File: config.mk
export PLATFORM = asap7
export DESIGN_NAME = divsu
export DESIGN_NICKNAME = d
export VERILOG_FILES = /design/src/rtl/divsu.sv
export SDC_FILE = /design/constraint.sdc
export NUM_CORES = 1
export LEC_CHECK = 0
export ABC_AREA = 1
export BUFFER_PORTS_ARGS = -buffer_cell BUFx2_ASAP7_75t_R
export CAP_MARGIN = 20
export CELL_PAD_IN_SITES_DETAIL_PLACEMENT = 1
export CELL_PAD_IN_SITES_GLOBAL_PLACEMENT = 1
export CORE_MARGIN = 1
export CORE_UTILIZATION = 49
export CORNER = TC
export CTS_CLUSTER_DIAMETER = 15
export CTS_CLUSTER_SIZE = 14
export DETAILED_ROUTE_END_ITERATION = 8
export GPL_ROUTABILITY_DRIVEN = 0
export PLACE_DENSITY = 0.81
export SLEW_MARGIN = 20
export SYNTH_ARGS = -nofsm -noshare
export SYNTH_HDL_FRONTEND = slang
export SYNTH_SLANG_ARGS = --single-unit
File: constraint.sdc
# times in ps, capacitances in fF
create_clock -name clk -period 670 [get_ports clk]
set_clock_uncertainty 15 [all_clocks]
set_input_delay 134 -clock clk [delete_from_list [all_inputs] [get_ports clk]]
set_output_delay 134 -clock clk [all_outputs]
set_load 0.5 [all_outputs]
File: src/rtl/divsu.sv
// divsu: fixed-point restoring divider, signed or unsigned per operation.
// Fixed latency of WIDTH+FBITS+2 cycles for every non-zero divisor.
module divsu #(
  parameter int WIDTH = 32,
  parameter int FBITS = 16
) (
  input  logic             clk,
  input  logic             rst,
  input  logic             start,
  input  logic             sgn,
  input  logic [WIDTH-1:0] a,
  input  logic [WIDTH-1:0] b,
  output logic             busy,
  output logic             done,
  output logic             valid,
  output logic             dbz,
  output logic             ovf,
  output logic [WIDTH-1:0] val
);

  localparam int ITER_N = WIDTH + FBITS;
  localparam int CW     = $clog2(ITER_N + 1);
  localparam int EW     = ITER_N + 1;

  localparam logic [EW-1:0] LIM_U = EW'(1) << WIDTH;
  localparam logic [EW-1:0] LIM_N = EW'(1) << (WIDTH - 1);
  localparam logic [EW-1:0] LIM_P = LIM_N - EW'(1);

  typedef enum logic [1:0] {
    S_IDLE,
    S_SETUP,
    S_ITER
  } state_t;

  state_t r_state, w_next;

  logic [WIDTH-1:0]  r_a, r_b, r_d, r_val;
  logic              r_sgn, r_neg;
  logic              r_done, r_valid, r_dbz, r_ovf;
  logic [ITER_N-1:0] r_q;
  logic [WIDTH:0]    r_acc;
  logic [CW-1:0]     r_cnt;

  logic              w_accept, w_zero, w_ge, w_ovf, w_last;
  logic [WIDTH-1:0]  w_ma, w_mb, w_mag, w_res;
  logic [WIDTH:0]    w_sh, w_acc_n;
  logic [ITER_N-1:0] w_q_n;
  logic [EW-1:0]     w_qe;

  assign w_accept = start && (r_state == S_IDLE);
  assign w_zero   = (b == '0);
  assign w_last   = (r_cnt == '0);

  assign w_ma = (r_sgn && r_a[WIDTH-1]) ? -r_a : r_a;
  assign w_mb = (r_sgn && r_b[WIDTH-1]) ? -r_b : r_b;

  // One restoring step: shift in the next dividend bit, subtract if it fits
  assign w_sh    = (r_acc << 1) | {{WIDTH{1'b0}}, r_q[ITER_N-1]};
  assign w_ge    = (w_sh >= {1'b0, r_d});
  assign w_acc_n = w_ge ? (w_sh - {1'b0, r_d}) : w_sh;
  assign w_q_n   = {r_q[ITER_N-2:0], w_ge};

  assign w_qe  = {1'b0, w_q_n};
  assign w_ovf = r_sgn ? (r_neg ? (w_qe > LIM_N) : (w_qe > LIM_P))
                       : (w_qe >= LIM_U);
  assign w_mag = w_q_n[WIDTH-1:0];
  assign w_res = r_neg ? -w_mag : w_mag;

  always_ff @(posedge clk) begin
    if (rst) r_state <= S_IDLE;
    else     r_state <= w_next;
  end

  always_comb begin
    w_next = r_state;
    busy   = 1'b1;
    unique case (r_state)
      S_IDLE: begin
        busy = 1'b0;
        if (w_accept && !w_zero) w_next = S_SETUP;
      end
      S_SETUP: w_next = S_ITER;
      S_ITER:  if (w_last) w_next = S_IDLE;
      default: w_next = S_IDLE;
    endcase
  end

  always_ff @(posedge clk) begin
    if (rst) begin
      r_a     <= '0;
      r_b     <= '0;
      r_d     <= '0;
      r_sgn   <= 1'b0;
      r_neg   <= 1'b0;
      r_q     <= '0;
      r_acc   <= '0;
      r_cnt   <= '0;
      r_done  <= 1'b0;
      r_valid <= 1'b0;
      r_dbz   <= 1'b0;
      r_ovf   <= 1'b0;
      r_val   <= '0;
    end else begin
      r_done <= 1'b0;
      if (w_accept) begin
        r_a     <= a;
        r_b     <= b;
        r_sgn   <= sgn;
        r_valid <= 1'b0;
        r_ovf   <= 1'b0;
        r_val   <= '0;
        r_dbz   <= w_zero;
        r_done  <= w_zero;
      end
      if (r_state == S_SETUP) begin
        r_d   <= w_mb;
        r_q   <= ITER_N'(w_ma) << FBITS;
        r_acc <= '0;
        r_neg <= r_sgn && (r_a[WIDTH-1] ^ r_b[WIDTH-1]);
        r_cnt <= CW'(ITER_N - 1);
      end
      if (r_state == S_ITER) begin
        r_acc <= w_acc_n;
        r_q   <= w_q_n;
        r_cnt <= r_cnt - CW'(1);
        // Last step: range check and sign fix fold into the final edge
        if (w_last) begin
          r_done  <= 1'b1;
          r_ovf   <= w_ovf;
          r_valid <= !w_ovf;
          r_val   <= w_ovf ? '0 : w_res;
        end
      end
    end
  end

  assign done  = r_done;
  assign valid = r_valid;
  assign dbz   = r_dbz;
  assign ovf   = r_ovf;
  assign val   = r_val;

endmodule
==> results.md, run 1 <==
- Crit path buffers/inverters: 2
- Startpoint types: flip-flop
- Max incr delay on CP: just over 70 ps
- Inst Count DP: just under 2000
- Worst Hold Class: in -> reg
- Grt peak-use layer: M2
- Slowest cell on the critical path: DFFHQNx1
- # fillers: between 3000 and 4000
- Worst-margin pin slew: approximately 240 ps
- Final nets: ~1900
- Antenna diode count: 0
- Die ar.: between 500 and 600 sq um
- Syn avg cell area: ~0.12 sq um
- Routed via count: between 15000 and 20000
- Slew Limit Fails: 0
- Initial Util: 0.498
- Post-synthesis sequential area ratio: 0.297
- Cells after Synth: about 1800
- Peak VDD IR: about 0.0013 V
- Drc violations: 0
- M4 usage: 0.0192
- Crit path DAT: slightly above 600 ps
- Drt total wl: 4.62 mm
- Vias per cell: approximately 7.6
- Core area: 438 sq um
- Most frequent cells in the layout: 222 x DFFHQNx1, 214 x INVx1, 184 x NAND2x1
- Fin. Hold Viols: 0
- First-pass GRT wire length: 7.34 mm
- Skew-Pair Late Insertion Delay: ~98 ps
- Syn nets: between 1500 and 2000
- Detailed Route Iter0 Violations: roughly 350
- Leakage: 217 nW
- Final period utilization: 0.812
- Post-CTS sizing: 0
- Max Clk Rate: between 1.5 and 2 GHz
- Worst-path fanout max: 15
- Antenna viol nets, final: 0
- Commonest non-fill, non-tap cell in the layout: DFFHQNx1
- TNS Setup: 0 ps
- Kind of cell adding the most delay to the critical path: simple AND/OR/NAND/NOR gates
- Overflow after GRT: 0
- Vias in the first global route: around 14000
- Status: complete, no violations
- GR M2 Demand/Resource: 0.265
- Max cap viols: 0
- #FFs+latches synth: roughly 220
- Power Density: between 4000 and 5000 mW/mm^2
- CP cell instances: INVx3 > NAND2x1 > NAND2x2 > NOR2x2 > NAND2x2 > NOR2x2 > NAND2x2 > NOR3x1 > NOR3x2 > NAND3x2 > NOR3x2 > AOI21x1 > NOR3x2 > BUFx3 > NAND2x1 > AOI21x1
- Hold Worst Slack: 37.6 ps
- First-pass iteration count of the detailed router: 3
- Netlist cell types: 43
- Crit Path Class: reg -> reg
- Std cell rows: between 70 and 80
- Area grow syn2layout: 4.79%
- Share of layout cells above drive strength 1: 0.321
- Post-Layout Cell Count: between 2000 and 2500
- Postcts setup bufs: 0
- Slew margin rel.: 0.259
- DIE WIDTH: ~23 um
- RSZ-0062 raised after global routing: no
- H-tree levels: 1
- CTS Hold Bufs: 0
- Synthesized cell area: 218 sq um
- M3 Use GR: 0.206
- CTS Buf Count: 19
- Clock transition at the registers of the reported paths: 20 ps
- Nature of the critical path endpoint: flip-flop
- CTS sink count: between 200 and 250
- Post-DP HPWL: about 3.5 mm
- Fin crit period: 544 ps
- # IOs: between 100 and 150
- Setup violations, final: 0
- Root Driver: BUFx4
- Synth warn: 1
- Wire per inst: between 2 and 2.5 um
- Critical path required time: 732 ps
- Vert. Die Dim: between 20 and 25 um
- Clock buffer depth: 3
- CTS tree: built
- Pin count of the biggest net entering global routing: about 130
- IO buf count: about 100
- GRT Total Usage: 0.104
final timing paths:
path,from,endpoint,slack [ps],depth (start not counted)
worst max-delay path,r_d[18]$_SDFFE_PP0P_,val[8]$_SDFF_PP0_,126,16
worst max register to register,r_d[18]$_SDFFE_PP0P_,val[8]$_SDFF_PP0_,126,16
worst min-delay path,rst,r_acc[14]$_SDFFE_PP0P_,38,2
worst min register to register,r_d[0]$_SDFFE_PP0P_,r_d[0]$_SDFFE_PP0P_,54,1
stage by stage:
step / setup WS [ps] / total power, mW / util / cell area, sq um
2_1_floorplan: 226 / 0.800 / - / 218
3_3_place_gp: 147 / 0.841 / 0.513 / 225
3_5_place_dp: 138 / 0.845 / 0.513 / 225
4_1_cts: 131 / 1.05 / 0.521 / 228
5_1_grt: 107 / 1.09 / 0.522 / 228
6_report: 126 / 1.05 / 0.522 / 228
state kept, by name (all words and copies together), names as in the netlist:
signal	flops
r_q	48
r_a	32
r_acc	32
r_b	32
r_d	32
val	32
r_cnt	6
r_state	2
dbz	1
done	1
ovf	1
r_neg	1
r_sgn	1
valid	1
layout make-up:
class | instances | area (sq um) | share of cell area
clock buffers | 20 | 3.22 | 0.0141
repair buffers | 125 | 9.90 | 0.0433
inverters | 230 | 10.4 | 0.0454
multi-input cells | 1249 | 136 | 0.594
flip-flops and latches | 222 | 64.7 | 0.283
clock inverters | 1 | 0.0729 | 0.000319
well taps | 154 | 4.49 | 0.0197
cell usage after synthesis:
cell type,count,area (sq um)
DFFHQNx1,222,64.7
INVx1,217,9.49
NAND2x1,184,16.1
AOI21x1,159,18.5
OA21x2,149,15.2
AO21x1,139,12.2
NOR2x1,108,9.45
XOR2x2,101,16.2
BUFx2,80,5.83
OAI21x1,72,8.40
AND2x2,69,6.04
OA211x2,45,5.25
AND3x1,40,3.50
AO22x1,40,5.25
NAND2x2,31,4.52
XNOR2x2,18,2.89
OR3x1,17,1.49
AND4x1,16,1.63
INVx2,11,0.642
NAND3x1,11,1.76
OR4x1,10,1.02
NOR3x1,7,1.12
NOR2x2,6,0.875
AND5x1,5,0.583
OA22x2,5,0.729
BUFx12f,3,0.787
NOR3x2,3,0.875
AO32x1,2,0.233
AOI22x1,2,0.292
OR5x1,2,0.233
XNOR2x1,2,0.350
AND4x2,1,0.117
AO221x1,1,0.146
AOI211x1,1,0.175
BUFx16f,1,0.321
BUFx4,1,0.102
BUFx4f,1,0.117
BUFx6f,1,0.146
FAx1,1,0.204
INVx3,1,0.0729
INVx4,1,0.0875
NAND3x2,1,0.292
OR2x2,1,0.0875
cells by family after synthesis:
logic type      synth area share
simple gates               0.228
fa+ha+maj               0.000936
xor+xnor                  0.0891
flops                      0.297
compound gates             0.304
buf+inv                   0.0807
routing by layer:
| metal | wire length [um] | vias to the layer above |
|---|---|---|
| M7 | 0 | - |
| M6 | 0 | 0 |
| M5 | 71 | 0 |
| M2 | 2020 | 8516 |
| M1 | - | 6022 |
| M3 | 2200 | 563 |
| M4 | 317 | 82 |
power breakdown:
part	switching (mW)	internal [mW]	leakage (nW)
Clock	0.127	0.0925	4.39
Combinational	0.212	0.169	164
Sequential	0.0274	0.423	49.3
No activity file was read; power rests on OpenSTA's default activity.
==> run 2: changes to the inputs <==
--- a/config.mk
+++ b/config.mk
@@ -11,13 +11,13 @@
 export CELL_PAD_IN_SITES_DETAIL_PLACEMENT = 1
 export CELL_PAD_IN_SITES_GLOBAL_PLACEMENT = 1
 export CORE_MARGIN = 1
-export CORE_UTILIZATION = 49
+export CORE_UTILIZATION = 44
 export CORNER = TC
 export CTS_CLUSTER_DIAMETER = 15
 export CTS_CLUSTER_SIZE = 14
 export DETAILED_ROUTE_END_ITERATION = 8
 export GPL_ROUTABILITY_DRIVEN = 0
-export PLACE_DENSITY = 0.81
+export PLACE_DENSITY = 0.77
 export SLEW_MARGIN = 20
 export SYNTH_ARGS = -nofsm -noshare
 export SYNTH_HDL_FRONTEND = slang
==> constraint.sdc (replaced) <==
# times in ps, capacitances in fF
create_clock -name clk -period 480 [get_ports clk]
set_clock_uncertainty 15 [all_clocks]
set_input_delay 96 -clock clk [delete_from_list [all_inputs] [get_ports clk]]
set_output_delay 96 -clock clk [all_outputs]
set_load 0.5 [all_outputs]
==> run 2 against run 1 <==
  * Non-clock buffer count increased by 23
  * Routed wire length is 1.2% higher
  * Critical path depth fell by 2
  * First-iteration DRC count decreased by 18%
  * Setup slack lost 110 ps
  * Combinational power increased by 43%
  * Critical endpoint is now val[22]$_SDFF_PP0_
==> results.md, run 2 (synthesis gave the netlist of run 1 again) <==
- H-tree levels: 1
- Final period utilization: 0.973
- Core area: 491 sq um
- Post-DP HPWL: around 3.5 mm
- Share of layout cells above drive strength 1: 0.330
- Vert. Die Dim: 24.3 um
- Fin crit period: about 470 ps
- Skew-Pair Late Insertion Delay: 90 ps
- First-pass GRT wire length: roughly 7.4 mm
- CTS sink count: roughly 220
- Clock buffer depth: 3
- Storage element area: around 65 sq um
- Post-Layout Cell Count: 2034
- Vias per cell: 7.44
- Root Driver: BUFx8
- Worst-path fanout max: 8
- First-pass iteration count of the detailed router: 5
- Detailed Route Iter0 Violations: between 200 and 300
- Max Clk Rate: 2.14 GHz
- Area grow syn2layout: 7.17%
- Drc violations: 0
- Hold Worst Slack: ~17 ps
- DIE WIDTH: between 20 and 25 um
- Pin count of the biggest net entering global routing: 93
- Die ar.: 589 sq um
- Fin. Hold Viols: 0
- Drt total wl: roughly 4.7 mm
- Inst Count DP: approximately 2000
- Worst Hold Class: in -> reg
- Overflow after GRT: 0
- Most frequent cells in the layout: 221 x DFFHQNx1, 214 x INVx1, 184 x NAND2x1
- Commonest non-fill, non-tap cell in the layout: DFFHQNx1
- Worst-margin pin slew: approximately 220 ps
- CTS Hold Bufs: 0
- CTS Buf Count: 19
- Top reg by flops: r_q
- Power Density: 7000 mW/mm^2
- Antenna viol nets, final: 0
- Multi-input logic area: 136 sq um
- Antenna diode count: 0
- Crit path DAT: 514 ps
- Crit Path Class: reg -> reg
- Critical path required time: ~530 ps
- # fillers: 3247
- Clock transition at the registers of the reported paths: between 10 and 15 ps
- Number of flip-flops in the largest register: 48
- Startpoint types: flip-flop
- Setup violations, final: 0
- # IOs: 105
- Std cell rows: roughly 80
- Routed via count: approximately 15000
- Slew margin rel.: 0.306
- Wire per inst: roughly 2.3 um
- Peak VDD IR: between 0.002 and 0.0025 V
- IO buf count: about 100
- Final nets: around 1900
- Nature of the critical path endpoint: flip-flop
- Slew Limit Fails: 0
- CTS tree: built
- GRT Total Usage: 0.0955
- Status: complete, no violations
- Leakage: roughly 230 nW
- Max cap viols: 0
- Initial Util: 0.444
- Vias in the first global route: ~15000
run 2: cell types whose count changed in the layout (fill, tap and decap cells not counted), moves of 3 or more:
cell,delta
BUFx3,+19
BUFx16f,+16
BUFx8,-13
BUFx4,-3
BUFx6f,+3
run 2: stage by stage:
stage / power, mW / setup WS [ps] / utilization / setup TNS (ps) / instance area, sq um
6_report: 1.64 / 12.8 / 0.476 / 0 / 234
5_1_grt: 1.69 / -1.50 / 0.476 / -4.64 / 234
4_1_cts: 1.64 / 6.38 / 0.473 / 0 / 232
3_5_place_dp: 1.19 / 18.4 / 0.461 / 0 / 226
3_3_place_gp: 1.18 / 22.9 / 0.461 / 0 / 226
2_1_floorplan: 1.12 / 35.7 / - / 0 / 218
run 2: worst paths after layout:
kind         depth (start not counted)                    to  slack (ps)                 start
max reg2reg                         14    val[22]$_SDFF_PP0_          13  r_d[12]$_SDFFE_PP0P_
max                                 14    val[22]$_SDFF_PP0_          13  r_d[12]$_SDFFE_PP0P_
min                                  2  r_a[26]$_SDFFE_PP0P_          17                 a[26]
min reg2reg                          2  r_q[42]$_SDFFE_PP0P_          50  r_q[41]$_SDFFE_PP0P_
run 2: power by group:
part           internal (mW)  leakage (nW)  switching [mW]
Clock                  0.254          9.24           0.204
Combinational          0.244           168           0.300
Sequential             0.597          49.4          0.0364
Total                   1.09           227           0.540
run 2: final cells by class:
type | count | share of cell area
Sequential cell | 222 | 0.277
Clock inverter | 1 | 0.000624
Clock buffer | 20 | 0.0247
Tap cell | 164 | 0.0205
Multi-Input combinational cell | 1249 | 0.581
Timing Repair Buffer | 148 | 0.0515
Inverter | 230 | 0.0444
run 2: critical path: stages (launching register included):
cell and delay [ps]:
DFFHQNx1 66, XOR2x2 50, NOR2x2 18, NAND2x1 17, NOR2x1 20, NAND3x1 33, NOR3x2 28, NOR3x2 23
BUFx3 33, NAND3x1 18, AOI21x1 25, NAND3x1 28, XOR2x2 41, NAND2x1 9, AOI21x1 13
run 2: timing repair:
item,4_1_cts,5_1_grt
setup buffers,0,14
resized for setup,0,3
endpoints found under the setup margin,0,23
endpoints found under the hold margin,0,0
run 2: routing by layer:
layer	global-route usage	vias to the layer above	routed length (um)
M1	-	6066	-
M3	0.189	521	2210
M5	0.0133	0	76
M4	0.0187	79	296
M6	0	0	0
M7	0	-	0
M2	0.243	8475	2090
==> run 3: changes to the inputs <==
--- a/config.mk
+++ b/config.mk
@@ -11,13 +11,14 @@
 export CELL_PAD_IN_SITES_DETAIL_PLACEMENT = 1
 export CELL_PAD_IN_SITES_GLOBAL_PLACEMENT = 1
 export CORE_MARGIN = 1
-export CORE_UTILIZATION = 44
+export CORE_UTILIZATION = 45
 export CORNER = TC
+export CTS_BUF_LIST = BUFx2_ASAP7_75t_R
 export CTS_CLUSTER_DIAMETER = 15
 export CTS_CLUSTER_SIZE = 14
 export DETAILED_ROUTE_END_ITERATION = 8
 export GPL_ROUTABILITY_DRIVEN = 0
-export PLACE_DENSITY = 0.77
+export PLACE_DENSITY = 0.78
 export SLEW_MARGIN = 20
 export SYNTH_ARGS = -nofsm -noshare
 export SYNTH_HDL_FRONTEND = slang
==> run 3 against run 2 <==
  * Global-route usage grew 0.15 points
  * Maximum frequency barely moved
  * Flip-flop and latch count unchanged
  * Largest power group unchanged
==> results.md, run 3 (synthesis gave the netlist of run 1 again) <==
- Status: complete, no violations
- Antenna diode count: 0
- Area grow syn2layout: 8.03%
- # IOs: ~110
- Worst-path fanout max: 18
- IO buf count: 104
- Slew margin rel.: 0.207
- Reg2Reg Launch Point: r_d[14]$_SDFFE_PP0P_
- Slowest cell on the critical path: DFFHQNx1
- Hold path startpoint: b[0]
- Crit Path Class: reg -> reg
- Routed via count: between 15000 and 20000
- Number of flip-flops in the largest register: 48
- DIE WIDTH: 24.0 um
- Clock buffer depth: 3
- Pin count of the biggest net entering global routing: 62
- Post-route cell area: between 200 and 250 sq um
- CTS Buf Count: 19
- Fin. Hold Viols: 0
- Nature of the critical path endpoint: flip-flop
- Vias per cell: 7.30
- Wire per inst: about 2.2 um
- Worst Hold Class: in -> reg
- Die ar.: just under 600 sq um
- Crit path from: r_d[14]$_SDFFE_PP0P_
- Peak VDD IR: 0.00197 V
- Leakage: around 230 nW
- DR WL M3: around 2.2 mm
- Vert. Die Dim: approximately 24 um
- Share of layout cells above drive strength 1: 0.360
- Post-DP HPWL: around 3.5 mm
- Drc violations: 0
- Area post-placement: approximately 230 sq um
- Slew Limit Fails: 0
- Kind of cell adding the most delay to the critical path: simple AND/OR/NAND/NOR gates
- Max Clk Rate: about 2.1 GHz
- Final nets: between 2000 and 2500
- Register share of total power: 0.447
- Combinational Power Share: 0.399
- Fin crit period: 467 ps
- Int Pwr: 0.880 mW
- Power share of the clock group: 0.154
- Overflow after GRT: 0
- Setup violations, final: 0
- Initial Util: 0.454
- Max incr delay on CP: roughly 74 ps
- Net switching power: 0.511 mW
- Commonest non-fill, non-tap cell in the layout: DFFHQNx1
- GRT Total Usage: 0.0970
- Drt total wl: ~4.8 mm
- M4 WL: between 300 and 400 um
- Switch share: 0.367
- Most frequent CP cell: NOR3x2
- Skew-Pair Late Insertion Delay: 102 ps
- TNS Setup: 0 ps
- Startpoint types: flip-flop
- CTS sink count: ~220
- Worst-margin pin slew: 254 ps
- Critical path required time: around 550 ps
- WL M2: 2.09 mm
- Final period utilization: 0.974
- Vias in the first global route: between 10000 and 15000
- CP cell instances: XOR2x2 > NOR2x1 > NAND2x2 > NOR2x1 > NAND3x1 > NOR3x2 > NOR3x2 > NAND3x2 > NOR3x2 > AOI21x1 > NOR3x2 > BUFx12f > OAI21x1 > AOI21x1
- H-tree levels: 1
- Clock transition at the registers of the reported paths: slightly above 50 ps
- Antenna viol nets, final: 0
- Detailed Route Iter0 Violations: roughly 190
- Crit path buffers/inverters: 1
- First-pass iteration count of the detailed router: 4
- Top reg by flops: r_q
- First-pass GRT wire length: 7.50 mm
- Power Density: 5910 mW/mm^2
- Std cell rows: 81
- Root Driver: BUFx2
- Most frequent cells in the layout: 221 x DFFHQNx1, 214 x INVx1, 206 x BUFx2
- Max cap viols: 0
- Core area: approximately 480 sq um
- Crit path DAT: between 500 and 600 ps
- CTS tree: built
run 3: worst paths after layout:
path / end / cells after the start / slack (ps)
min: r_b[0]$_SDFFE_PP0P_ / 3 / 14
min reg2reg: r_q[42]$_SDFFE_PP0P_ / 2 / 48
max: val[13]$_SDFF_PP0_ / 14 / 13
max reg2reg: val[13]$_SDFF_PP0_ / 14 / 13
run 3: repair_timing:
action,4_1_cts,5_1_grt
hold buffers,66,18
gates resized for setup,1,7
pin swaps,0,4
endpoints found under the hold margin,70,18
setup buffers,0,13
setup endpoints to repair,1,28
run 3: cell type report:
| cell class | instances | area, sq um |
|---|---|---|
| Tap cell | 162 | 4.72 |
| Clock inverter | 2 | 0.117 |
| Inverter | 230 | 10.4 |
| Clock buffer | 19 | 1.39 |
| Sequential cell | 222 | 64.7 |
| Timing Repair Buffer | 234 | 18.4 |
| Multi-Input combinational cell | 1249 | 136 |
| Fill cell | 3270 | 245 |
run 3: tightest hold or removal path: stages:
cell and delay (ps):
BUFx2 15, BUFx2 19, OA21x2 23
run 3: power groups by stage:
stage	logic, mW	registers, mW	clock network, mW
after floorplan	0.474	0.642	0
after global placement	0.534	0.647	0
after detailed placement	0.537	0.648	0
after CTS	0.548	0.623	0.220
after global routing	0.582	0.625	0.236
final	0.555	0.622	0.214
run 3: routing by layer:
metal | vias up | GRT usage | share of wire
M2 | 8558 | 0.246 | 0.44
M6 | 0 | 0 | 0
M5 | 0 | 0.0148 | 0.017
M1 | 6239 | - | -
M4 | 80 | 0.0173 | 0.071
M3 | 584 | 0.193 | 0.47
M7 | - | 0 | 0
run 3: stage by stage:
stage	std cells	hold slack (ps)	power, mW	setup WS (ps)	util
final	2118	13.8	1.39	12.6	0.490
after CTS	2087	0.252	1.39	1.71	0.484
after floorplan	1788	47.3	1.12	35.7	-
after detailed placement	2000	51.5	1.19	16.3	0.471
after global placement	2000	49.7	1.18	26.2	0.471
after global routing	2118	0.127	1.44	-0.0514	0.490
